--- config.mk ---
export PLATFORM = ihp-sg13g2
export DESIGN_NAME = stopwatch_ctrl
export DESIGN_NICKNAME = d
export VERILOG_FILES = /design/src/rtl/stopwatch_pkg.sv /design/src/rtl/stopwatch_digit.sv /design/src/rtl/stopwatch_ctrl.sv
export SDC_FILE = /design/constraint.sdc
export NUM_CORES = 1
export LEC_CHECK = 0
export BUFFER_PORTS_ARGS = -buffer_cell sg13g2_buf_2
export CAP_MARGIN = 10
export CORE_MARGIN = 18
export CORE_UTILIZATION = 59
export CTS_CLUSTER_SIZE = 4
export DETAILED_ROUTE_END_ITERATION = 12
export MAX_ROUTING_LAYER = Metal4
export PLACE_DENSITY = 0.82
export SETUP_SLACK_MARGIN = 0.02
export SYNTH_ARGS = -nofsm -noshare
export SYNTH_HDL_FRONTEND = slang
export SYNTH_SLANG_ARGS = --single-unit
--- constraint.sdc ---
create_clock -name clk -period 1.9 [get_ports clk]
set_clock_uncertainty 0.1 [all_clocks]
set_input_delay 0.38 -clock clk [delete_from_list [all_inputs] [get_ports clk]]
set_output_delay 0.38 -clock clk [all_outputs]
set_load 0.02 [all_outputs]
--- src/rtl/stopwatch_pkg.sv ---
// Shared definitions for the stopwatch controller.
// Holds the FSM state encoding and the legal digit ranges.
package stopwatch_pkg;

    typedef enum logic [2:0] {
        S_IDLE  = 3'd0,
        S_RUN   = 3'd1,
        S_PAUSE = 3'd2,
        S_SET   = 3'd3,
        S_DONE  = 3'd4
    } state_t;

    localparam int unsigned ONES_MAX = 9;
    localparam int unsigned TENS_MAX = 5;

endpackage

--- src/rtl/stopwatch_digit.sv ---
// One BCD digit of the stopwatch, range 0..MAX.
// Ports:
//   clk, reset  - system clock, asynchronous active-high reset
//   en          - count one step this cycle (direction from up)
//   up          - 1 = increment with rollover, 0 = decrement with borrow
//   load_zero   - force value to 0 (dominates everything else)
//   inc         - manual increment modulo MAX+1, never produces carry
//   value       - current digit value
//   carry       - combinational carry/borrow: en is set and the digit is
//                 at its rollover point for the current direction
module stopwatch_digit #(
    parameter int unsigned MAX = 9
) (
    input  logic       clk,
    input  logic       reset,
    input  logic       en,
    input  logic       up,
    input  logic       load_zero,
    input  logic       inc,
    output logic [3:0] value,
    output logic       carry
);

    localparam logic [3:0] MAXV = 4'(MAX);

    logic at_max;
    logic at_zero;

    assign at_max  = (value == MAXV);
    assign at_zero = (value == 4'd0);
    assign carry   = en & (up ? at_max : at_zero);

    always_ff @(posedge clk or posedge reset) begin
        if (reset) begin
            value <= '0;
        end else if (load_zero) begin
            value <= '0;
        end else if (en) begin
            if (up) begin
                value <= at_max ? 4'd0 : value + 4'd1;
            end else begin
                value <= at_zero ? MAXV : value - 4'd1;
            end
        end else if (inc) begin
            value <= at_max ? 4'd0 : value + 4'd1;
        end
    end

endmodule

--- src/rtl/stopwatch_ctrl.sv ---
// MM:SS stopwatch / countdown timer controller.
// Ports:
//   clk, reset      - system clock, asynchronous active-high reset
//   start           - pulse: start/pause toggle, leave DONE
//   set             - pulse: enter/leave SET
//   clear           - pulse: zero everything, go IDLE
//   mode            - level: 1 = count up, 0 = count down (latched on start in IDLE)
//   digit_sel, inc  - pulses: choose / increment the digit being edited in SET
//   sec_ones .. min_tens - BCD display digits
//   state           - FSM state encoding (stopwatch_pkg::state_t)
//   set_digit       - digit being edited: 0=sec_ones .. 3=min_tens
//   done            - high while in DONE
//   wrap            - one-cycle pulse after up-count rollover 59:59 -> 00:00
module stopwatch_ctrl
    import stopwatch_pkg::*;
#(
    parameter int unsigned TICK_DIV = 100
) (
    input  logic       clk,
    input  logic       reset,
    input  logic       start,
    input  logic       set,
    input  logic       clear,
    input  logic       mode,
    input  logic       digit_sel,
    input  logic       inc,
    output logic [3:0] sec_ones,
    output logic [3:0] sec_tens,
    output logic [3:0] min_ones,
    output logic [3:0] min_tens,
    output logic [2:0] state,
    output logic [1:0] set_digit,
    output logic       done,
    output logic       wrap
);

    localparam int unsigned PW = $clog2(TICK_DIV);
    localparam logic [PW-1:0] PRESC_LAST = PW'(TICK_DIV - 1);

    state_t          cur_state;
    state_t          next_state;
    logic [PW-1:0]   presc;
    logic            mode_q;
    logic            wrap_q;
    logic            tick;
    logic            to_zero;
    logic            all_zero;
    logic            inc_go;
    logic [3:0]      dig_en;
    logic [3:0]      dig_inc;
    logic [3:0]      dig_carry;

    assign tick     = (cur_state == S_RUN) && (presc == PRESC_LAST);
    assign all_zero = (sec_ones == 4'd0) && (sec_tens == 4'd0) &&
                      (min_ones == 4'd0) && (min_tens == 4'd0);
    // Down count is about to land on 00:00 on this tick.
    assign to_zero  = tick && !mode_q && (sec_ones == 4'd1) &&
                      (sec_tens == 4'd0) && (min_ones == 4'd0) && (min_tens == 4'd0);

    // Manual increment only when no higher-priority pulse is present.
    assign inc_go = (cur_state == S_SET) && inc && !clear && !start && !set && !digit_sel;

    always_comb begin
        dig_inc = '0;
        dig_inc[set_digit] = inc_go;
    end

    // Ripple enable chain: each digit steps when the one below carries.
    assign dig_en = {dig_carry[2:0], tick};

    stopwatch_digit #(.MAX(ONES_MAX)) u_sec_ones (
        .clk(clk), .reset(reset), .en(dig_en[0]), .up(mode_q), .load_zero(clear),
        .inc(dig_inc[0]), .value(sec_ones), .carry(dig_carry[0])
    );
    stopwatch_digit #(.MAX(TENS_MAX)) u_sec_tens (
        .clk(clk), .reset(reset), .en(dig_en[1]), .up(mode_q), .load_zero(clear),
        .inc(dig_inc[1]), .value(sec_tens), .carry(dig_carry[1])
    );
    stopwatch_digit #(.MAX(ONES_MAX)) u_min_ones (
        .clk(clk), .reset(reset), .en(dig_en[2]), .up(mode_q), .load_zero(clear),
        .inc(dig_inc[2]), .value(min_ones), .carry(dig_carry[2])
    );
    stopwatch_digit #(.MAX(TENS_MAX)) u_min_tens (
        .clk(clk), .reset(reset), .en(dig_en[3]), .up(mode_q), .load_zero(clear),
        .inc(dig_inc[3]), .value(min_tens), .carry(dig_carry[3])
    );

    // State register
    always_ff @(posedge clk or posedge reset) begin
        if (reset) begin
            cur_state <= S_IDLE;
        end else begin
            cur_state <= next_state;
        end
    end

    // Next-state logic
    always_comb begin
        next_state = cur_state;
        if (clear) begin
            next_state = S_IDLE;
        end else begin
            case (cur_state)
                S_IDLE: begin
                    if (start) begin
                        next_state = (!mode && all_zero) ? S_DONE : S_RUN;
                    end else if (set) begin
                        next_state = S_SET;
                    end
                end
                S_RUN: begin
                    // Reaching 00:00 wins over a coincident pause so the
                    // timer never sits paused at zero in down mode.
                    if (to_zero) begin
                        next_state = S_DONE;
                    end else if (start) begin
                        next_state = S_PAUSE;
                    end
                end
                S_PAUSE: begin
                    if (start) begin
                        next_state = S_RUN;
                    end else if (set) begin
                        next_state = S_SET;
                    end
                end
                S_SET: begin
                    if (!start && set) begin
                        next_state = S_IDLE;
                    end
                end
                S_DONE: begin
                    if (start) begin
                        next_state = S_IDLE;
                    end
                end
                default: next_state = S_IDLE;
            endcase
        end
    end

    // Outputs
    always_comb begin
        state = cur_state;
        done  = (cur_state == S_DONE);
        wrap  = wrap_q;
    end

    // Prescaler, latched mode, digit selector and wrap pulse
    always_ff @(posedge clk or posedge reset) begin
        if (reset) begin
            presc     <= '0;
            mode_q    <= 1'b1;
            set_digit <= '0;
            wrap_q    <= 1'b0;
        end else begin
            wrap_q <= tick && mode_q && dig_carry[3] && !clear;
            if (clear) begin
                presc     <= '0;
                set_digit <= '0;
            end else begin
                if (cur_state == S_IDLE && start) begin
                    presc  <= '0;
                    mode_q <= mode;
                end else if (cur_state == S_RUN) begin
                    presc <= tick ? '0 : presc + 1'b1;
                end
                if (cur_state == S_SET && !start && !set && digit_sel) begin
                    set_digit <= set_digit + 2'd1;
                end
            end
        end
    end

endmodule
==> results of run 1 <==
[synthesized netlist by cell type (8+ instances only)]
cell type  count  area [um^2]
nor2_1        35          254
dfrbpq_1      30         1470
o21ai_1       27          245
nand2_1       21          152
a21oi_1       18          163
nor3_1        16          145
inv_1         15         81.6
nand3_1       13          118
nor4_1        13          142
or2_1         10         90.7
and2_1         9         81.6
nand4_1        9         98.0
a221oi_1       8          116
xor2_1         8          116
[report_power, final]
part	total (mW)	internal, mW	switching, mW
logic	0.264	0.0995	0.164
registers	0.937	0.904	0.0332
clock network	0.322	0.176	0.146
[worst min path at each step]
stage / to / cells past startpoint / from / slack [ns]
floorplan: presc[2]$_DFFE_PP0P_ / 2 / presc[2]$_DFFE_PP0P_ / 0.21
global placement: presc[3]$_DFFE_PP0P_ / 2 / presc[3]$_DFFE_PP0P_ / 0.23
detailed placement: presc[3]$_DFFE_PP0P_ / 2 / presc[3]$_DFFE_PP0P_ / 0.24
CTS: mode_q$_DFFE_PP1P_ / 2 / mode / 0.20
global route: mode_q$_DFFE_PP1P_ / 2 / mode / 0.22
finish: mode_q$_DFFE_PP1P_ / 2 / mode / 0.22
[metal layers]
layer	vias up	GRT usage (%)	routed length, um
Metal3	91	12.5	3460
Metal4	0	0.206	456
Metal5	-	-	0
Metal2	1024	21.3	3900
Metal1	1178	-	-
[area by class of cell]
type | count | area [um^2]
Inverter | 15 | 81.6
Sequential cell | 30 | 1470
Clock inverter | 2 | 10.9
Multi-Input combinational cell | 234 | 2310
Fill cell | 348 | 2000
Clock buffer | 9 | 131
Timing Repair Buffer | 57 | 472
[per-stage QoR]
stage	cell area, um^2	power [mW]
CTS	4480	1.53
floorplan	3970	1.12
finish	4480	1.52
global placement	4330	1.20
detailed placement	4330	1.21
global route	4480	1.59
[cells by family (layout without fill, tap and decap cells)]
logic type      count (synthesis)  after routing  share of synthesized area, %
flops                          30             30                          37.0
compound gates                 57             57                          14.3
simple gates                  161            161                          37.8
mux                             3              3                          1.37
xor+xnor                       13             13                          4.75
buf+inv                        28             83                          4.75
[critical path, delay by kind of cell, from the launching register on]
family	cells	cell delay, ns
muxes	1	0.15
DFF	1	0.24
AOI/OAI and AO/OA	2	0.26
and+or+nand+nor	3	0.50
buffers and inverters	2	0.35
[flip-flops by register name, indices dropped and copies added, names as in the netlist]
name and flops:
u_sec_ones.value 4, u_sec_tens.value 4, set_digit 2, mode_q 1, u_min_tens.value 4, u_min_ones.value 4, state 3, presc 7
wrap 1
==> reports/metrics.yaml, run 1 <==
run_status:
  status: "finished clean"
placed_design:
  pre_cts_ws_ns: 0.161
  hpwlAfterDp_um: 6140
  io_buffer_count: 30
  place_inst: 336
  gp_congestion: 0.609
die:
  io_pins: 31
  num_rows: 21
  chipHeight_um: 118
  dieArea_um2: 13900
  start_util_pct: 61.3
  coreArea_um2: 6480
  well_tap_count: 0
  die_w_um: 118
synthesis:
  ys_ff_latch: 30
  synth_cells: 292
  ys_types: 29
  synthesis.nets: 300
  syn_avg_cell_area_um2: 13.6
  yosysWarnings: 1
  syn_area_um2: 3970
  yosysSeqAreaShare_pct: 37.0
  synth_ff_type: "dfrbpq_1"
finish:
  antenna_cells: 0
  utilization_pct: 69.1
  final_nets: 355
  area_growth_pct: 12.8
  most-common-layout-cells: "nor2_1 (35), buf_2 (32), dfrbpq_1 (30)"
  layout-drive-gt1-share_pct: 12.7
  final_common_cell: "nor2_1"
  fin_cells: 347
timing:
  fin_hold_ws_ns: 0.217
  post-route-period-util_pct: 91.2
  slew_headroom_pct: 86.3
  grt_setup_unrepaired: "false"
  fin_setup_tns_ns: 0
  finalHoldViolCount: 0
  max_freq_mhz: 577
  min_period_ns: 1.73
  fin_ws_ns: 0.166
  maxSlewViolCount: 0
  drv_fanout: 0
  worst_pin_slew_ns: 0.344
  finalSetupViolations: 0
clocking:
  htreeDepth: 3
  root_buffer: "buf_4"
  clkLatencyLatePin_ns: 0.22
  clkTransAtPathRegs_ns: 0.04
  ctsHoldBuffers: 0
  cts_buffers: 9
  post-cts-setup-buffer-count: 0
  post_cts_resized: 0
  clock_path_buffers: 2
  tritoncts: "done"
  clock-sinks: 30
critical_path:
  r2r_cells: 8
  crit_arrival_ns: 1.73
  path_class: "reg -> reg"
  rr_endpoint: "u_sec_ones.value[3]$_DFFE_PP0P_"
  critPathCaptureType: "flip-flop"
  crit_path_top_delay_cell: "nand4_1"
  cp.required_ns: 1.90
  max_stage_delay_ns: 0.28
  crit_chain: "nor2_2 -> nand4_1 -> buf_1 -> buf_1 -> o21ai_1 -> mux2_1 -> or3_1 -> a21oi_1"
  crit_top_cell: "buf_1"
  ff2ff_setup_slack_ns: 0.17
  timing.critical_path.fanout_max: 8
  reg2reg_from: "state[1]$_DFFE_PP0P_"
  critPathLaunchType: "flip-flop"
  crit_end: "u_sec_ones.value[3]$_DFFE_PP0P_"
  worstSetupStartpoint: "state[1]$_DFFE_PP0P_"
hold_path:
  hold_class: "in -> reg"
route:
  vias: 2293
  detail-route-antenna-nets: 0
  vias_per_cell: 6.61
  drc: 0
  first_pass_iters: 4
  routedWlPerCell_um: 22.5
  routed_wl_um: 7820
  drt_iter0_markers: 151
run:
  cap_viol_max_count: 0
grt:
  grt_antenna_before_repair: 0
  grt_usage_pct: 11.5
  grt_pass1_wl_um: 12900
  grt_max_degree: 9
  grt_overflow: 0
  grt_pass1_vias: 2234
pwr:
  p_per_area_nw_per_um2: 340
  peakVddDrop_mv: 2.15
  p_leak_nw: 141
Note: power is estimated with default switching activity, not from simulation.
==> inputs of run 2 (changes only) <==
- CORE_UTILIZATION: 59 -> 60
- CTS_BUF_LIST: not set -> sg13g2_buf_8
- PLACE_DENSITY: 0.82 -> 0.83
==> run 2 against run 1 <==
Effect of this change:
- first-iteration DRC count up 5.3%
- total power up 14%
- sequential power about the same
- clock power up 66%
==> reports/metrics.yaml, run 2 (synthesized netlist as in run 1, its figures left out) <==
route:
  vias: 2324  # +1.4%
  vias_per_cell: 6.66  # +0.77%
  routed_wl_um: 8000  # +2.3%
  detail-route-antenna-nets: 0  # unchanged
  drt_iter0_markers: 159  # +5.3%
  first_pass_iters: 4  # unchanged
  routedWlPerCell_um: 22.9  # +1.7%
  drc: 0  # unchanged
die:
  io_pins: 31  # unchanged
  coreArea_um2: 6400  # -1.2%
  die_w_um: 117  # -0.58%
  chipHeight_um: 117  # -0.58%
  num_rows: 21  # unchanged
  well_tap_count: 0  # unchanged
  dieArea_um2: 13800  # -1.2%
  start_util_pct: 62.0  # +0.73 points
clocking:
  clock-sinks: 30  # unchanged
  cts_buffers: 9  # unchanged
  post-cts-setup-buffer-count: 0  # unchanged
  tritoncts: "done"
  clkTransAtPathRegs_ns: 0.02  # -0.02 ns
  clkLatencyLatePin_ns: 0.17  # -0.05 ns
  clock_path_buffers: 2  # unchanged
  root_buffer: "buf_8"
  post_cts_resized: 0  # unchanged
  ctsHoldBuffers: 0  # unchanged
  htreeDepth: 3  # unchanged
pwr:
  internal_power_mw: 1.36  # +15%
  p_leak_nw: 136  # -4.0%
  combPwrFrac_pct: 15.2  # -2.1 points
  peakVddDrop_mv: 3.62  # +69%
  p_switching_mw: 0.382  # +11%
  sw_frac_of_total_pct: 22.0  # -0.58 points
  p_total_mw: 1.74  # +14%
  clkPwrFrac_pct: 30.7  # +9.6 points
  p_per_area_nw_per_um2: 380  # +12%
  pwr-share-seq_pct: 54.1  # -7.4 points
timing:
  fin_setup_tns_ns: 0  # unchanged
  maxSlewViolCount: 0  # unchanged
  finalSetupViolations: 0  # unchanged
  drv_fanout: 0  # unchanged
  finalHoldViolCount: 0  # unchanged
  max_freq_mhz: 601  # +4.2%
  slew_headroom_pct: 86.8  # +0.49 points
  post-route-period-util_pct: 87.6  # -3.7 points
  grt_setup_unrepaired: "false"
  min_period_ns: 1.66  # -0.0698 ns
  worst_pin_slew_ns: 0.332  # -0.0124 ns
critical_path:
  path_class: "reg -> reg"
  crit_top_cell: "o21ai_1"
  rr_endpoint: "u_min_ones.value[3]$_DFFE_PP0P_"
  crit_end: "u_min_ones.value[3]$_DFFE_PP0P_"
  crit_chain: "nor2b_1 -> nand3_1 -> buf_2 -> nor4_2 -> a221oi_1 -> o21ai_1 -> o21ai_1"
  ff2ff_setup_slack_ns: 0.24  # +0.07 ns
  worstSetupStartpoint: "presc[5]$_DFFE_PP0P_"
  critPathLaunchType: "flip-flop"
  crit_path_top_delay_cell: "nand3_1"
  crit_arrival_ns: 1.61  # -0.12 ns
  reg2reg_from: "presc[5]$_DFFE_PP0P_"
  max_stage_delay_ns: 0.30  # +0.02 ns
  r2r_cells: 7  # -1
  cp.required_ns: 1.85  # -0.05 ns
  timing.critical_path.fanout_max: 6  # -2
  critPathCaptureType: "flip-flop"
finish:
  largest_register_ffs: 7  # unchanged
  area_growth_pct: 15.3
  top_register: "presc"
  ff_latch_area_um2: 1470  # unchanged
  final_nets: 357  # +0.56%
  multi_input_area_um2: 2310  # unchanged
  most-common-layout-cells: "nor2_1 (35), buf_2 (34), dfrbpq_1 (30)"
  antenna_cells: 0  # unchanged
  fin_cells: 349  # +0.58%
  fillers: 328  # -5.7%
  final_common_cell: "nor2_1"
  layout-drive-gt1-share_pct: 13.2  # +0.50 points
  fin_area_um2: 4580  # +2.2%
grt:
  grt_pass1_wl_um: 13300  # +3.1%
  grt_usage_pct: 11.7  # +0.29 points
  grt_pass1_vias: 2289  # +2.5%
  grt_max_degree: 9  # unchanged
  grt_antenna_before_repair: 0  # unchanged
  grt_overflow: 0  # unchanged
placed_design:
  gp_congestion: 0.611  # +0.26%
  place_inst: 336  # unchanged
  hpwlAfterDp_um: 6150  # +0.21%
  io_buffer_count: 30  # unchanged
  placed_area_um2: 4340  # about the same
run:
  cap_viol_max_count: 0  # unchanged
hold_path:
  hold_class: "reg -> reg"
  hp-start: "mode_q$_DFFE_PP1P_"
run_status:
  status: "finished clean"
[run 2: area by class of cell]
type / count / share of cell area, %
clock inverters: 2 / 0.238
repair buffers: 59 / 10.7
multi-input cells: 234 / 50.5
flip-flops and latches: 30 / 32.1
clock buffers: 9 / 4.64
inverters: 15 / 1.78
[run 2: critical path: cells and delay by family (launching register included)]
| family | cells | cell delay (ns) |
|---|---|---|
| simple gates | 3 | 0.73 |
| compound gates | 3 | 0.33 |
| flops | 1 | 0.20 |
| buf+inv | 1 | 0.18 |
[run 2: power groups by stage]
| stage | Combinational, mW | Sequential, mW | Clock (mW) |
|---|---|---|---|
| after global routing | 0.291 | 0.945 | 0.573 |
| after global placement | 0.256 | 0.946 | 0 |
| after detailed placement | 0.259 | 0.946 | 0 |
| after floorplan | 0.165 | 0.955 | 0 |
| after CTS | 0.261 | 0.940 | 0.540 |
| final | 0.264 | 0.939 | 0.534 |
[run 2: worst min path at each step]
| stage | cells after the start | to |
|---|---|---|
| 3_3_place_gp | 2 | mode_q$_DFFE_PP1P_ |
| 6_report | 2 | mode_q$_DFFE_PP1P_ |
| 4_1_cts | 2 | mode_q$_DFFE_PP1P_ |
| 2_1_floorplan | 2 | presc[2]$_DFFE_PP0P_ |
| 3_5_place_dp | 2 | mode_q$_DFFE_PP1P_ |
| 5_1_grt | 2 | mode_q$_DFFE_PP1P_ |
[run 2: metrics by stage]
stage	utilization (%)	setup WS (ns)	hold slack [ns]
floorplan	-	0.448	0.212
CTS	71.3	0.157	0.236
global route	71.5	0.0818	0.261
detailed placement	67.8	0.103	0.229
global placement	67.8	0.196	0.220
finish	71.5	0.236	0.236
[run 2: routing by layer]
| metal | vias to the layer above | track usage, % | wire (um) |
|---|---|---|---|
| Metal5 | - | - | 0 |
| Metal4 | 0 | 0.139 | 414 |
| Metal3 | 84 | 12.3 | 3390 |
| Metal2 | 1063 | 22.6 | 4200 |
| Metal1 | 1177 | - | - |
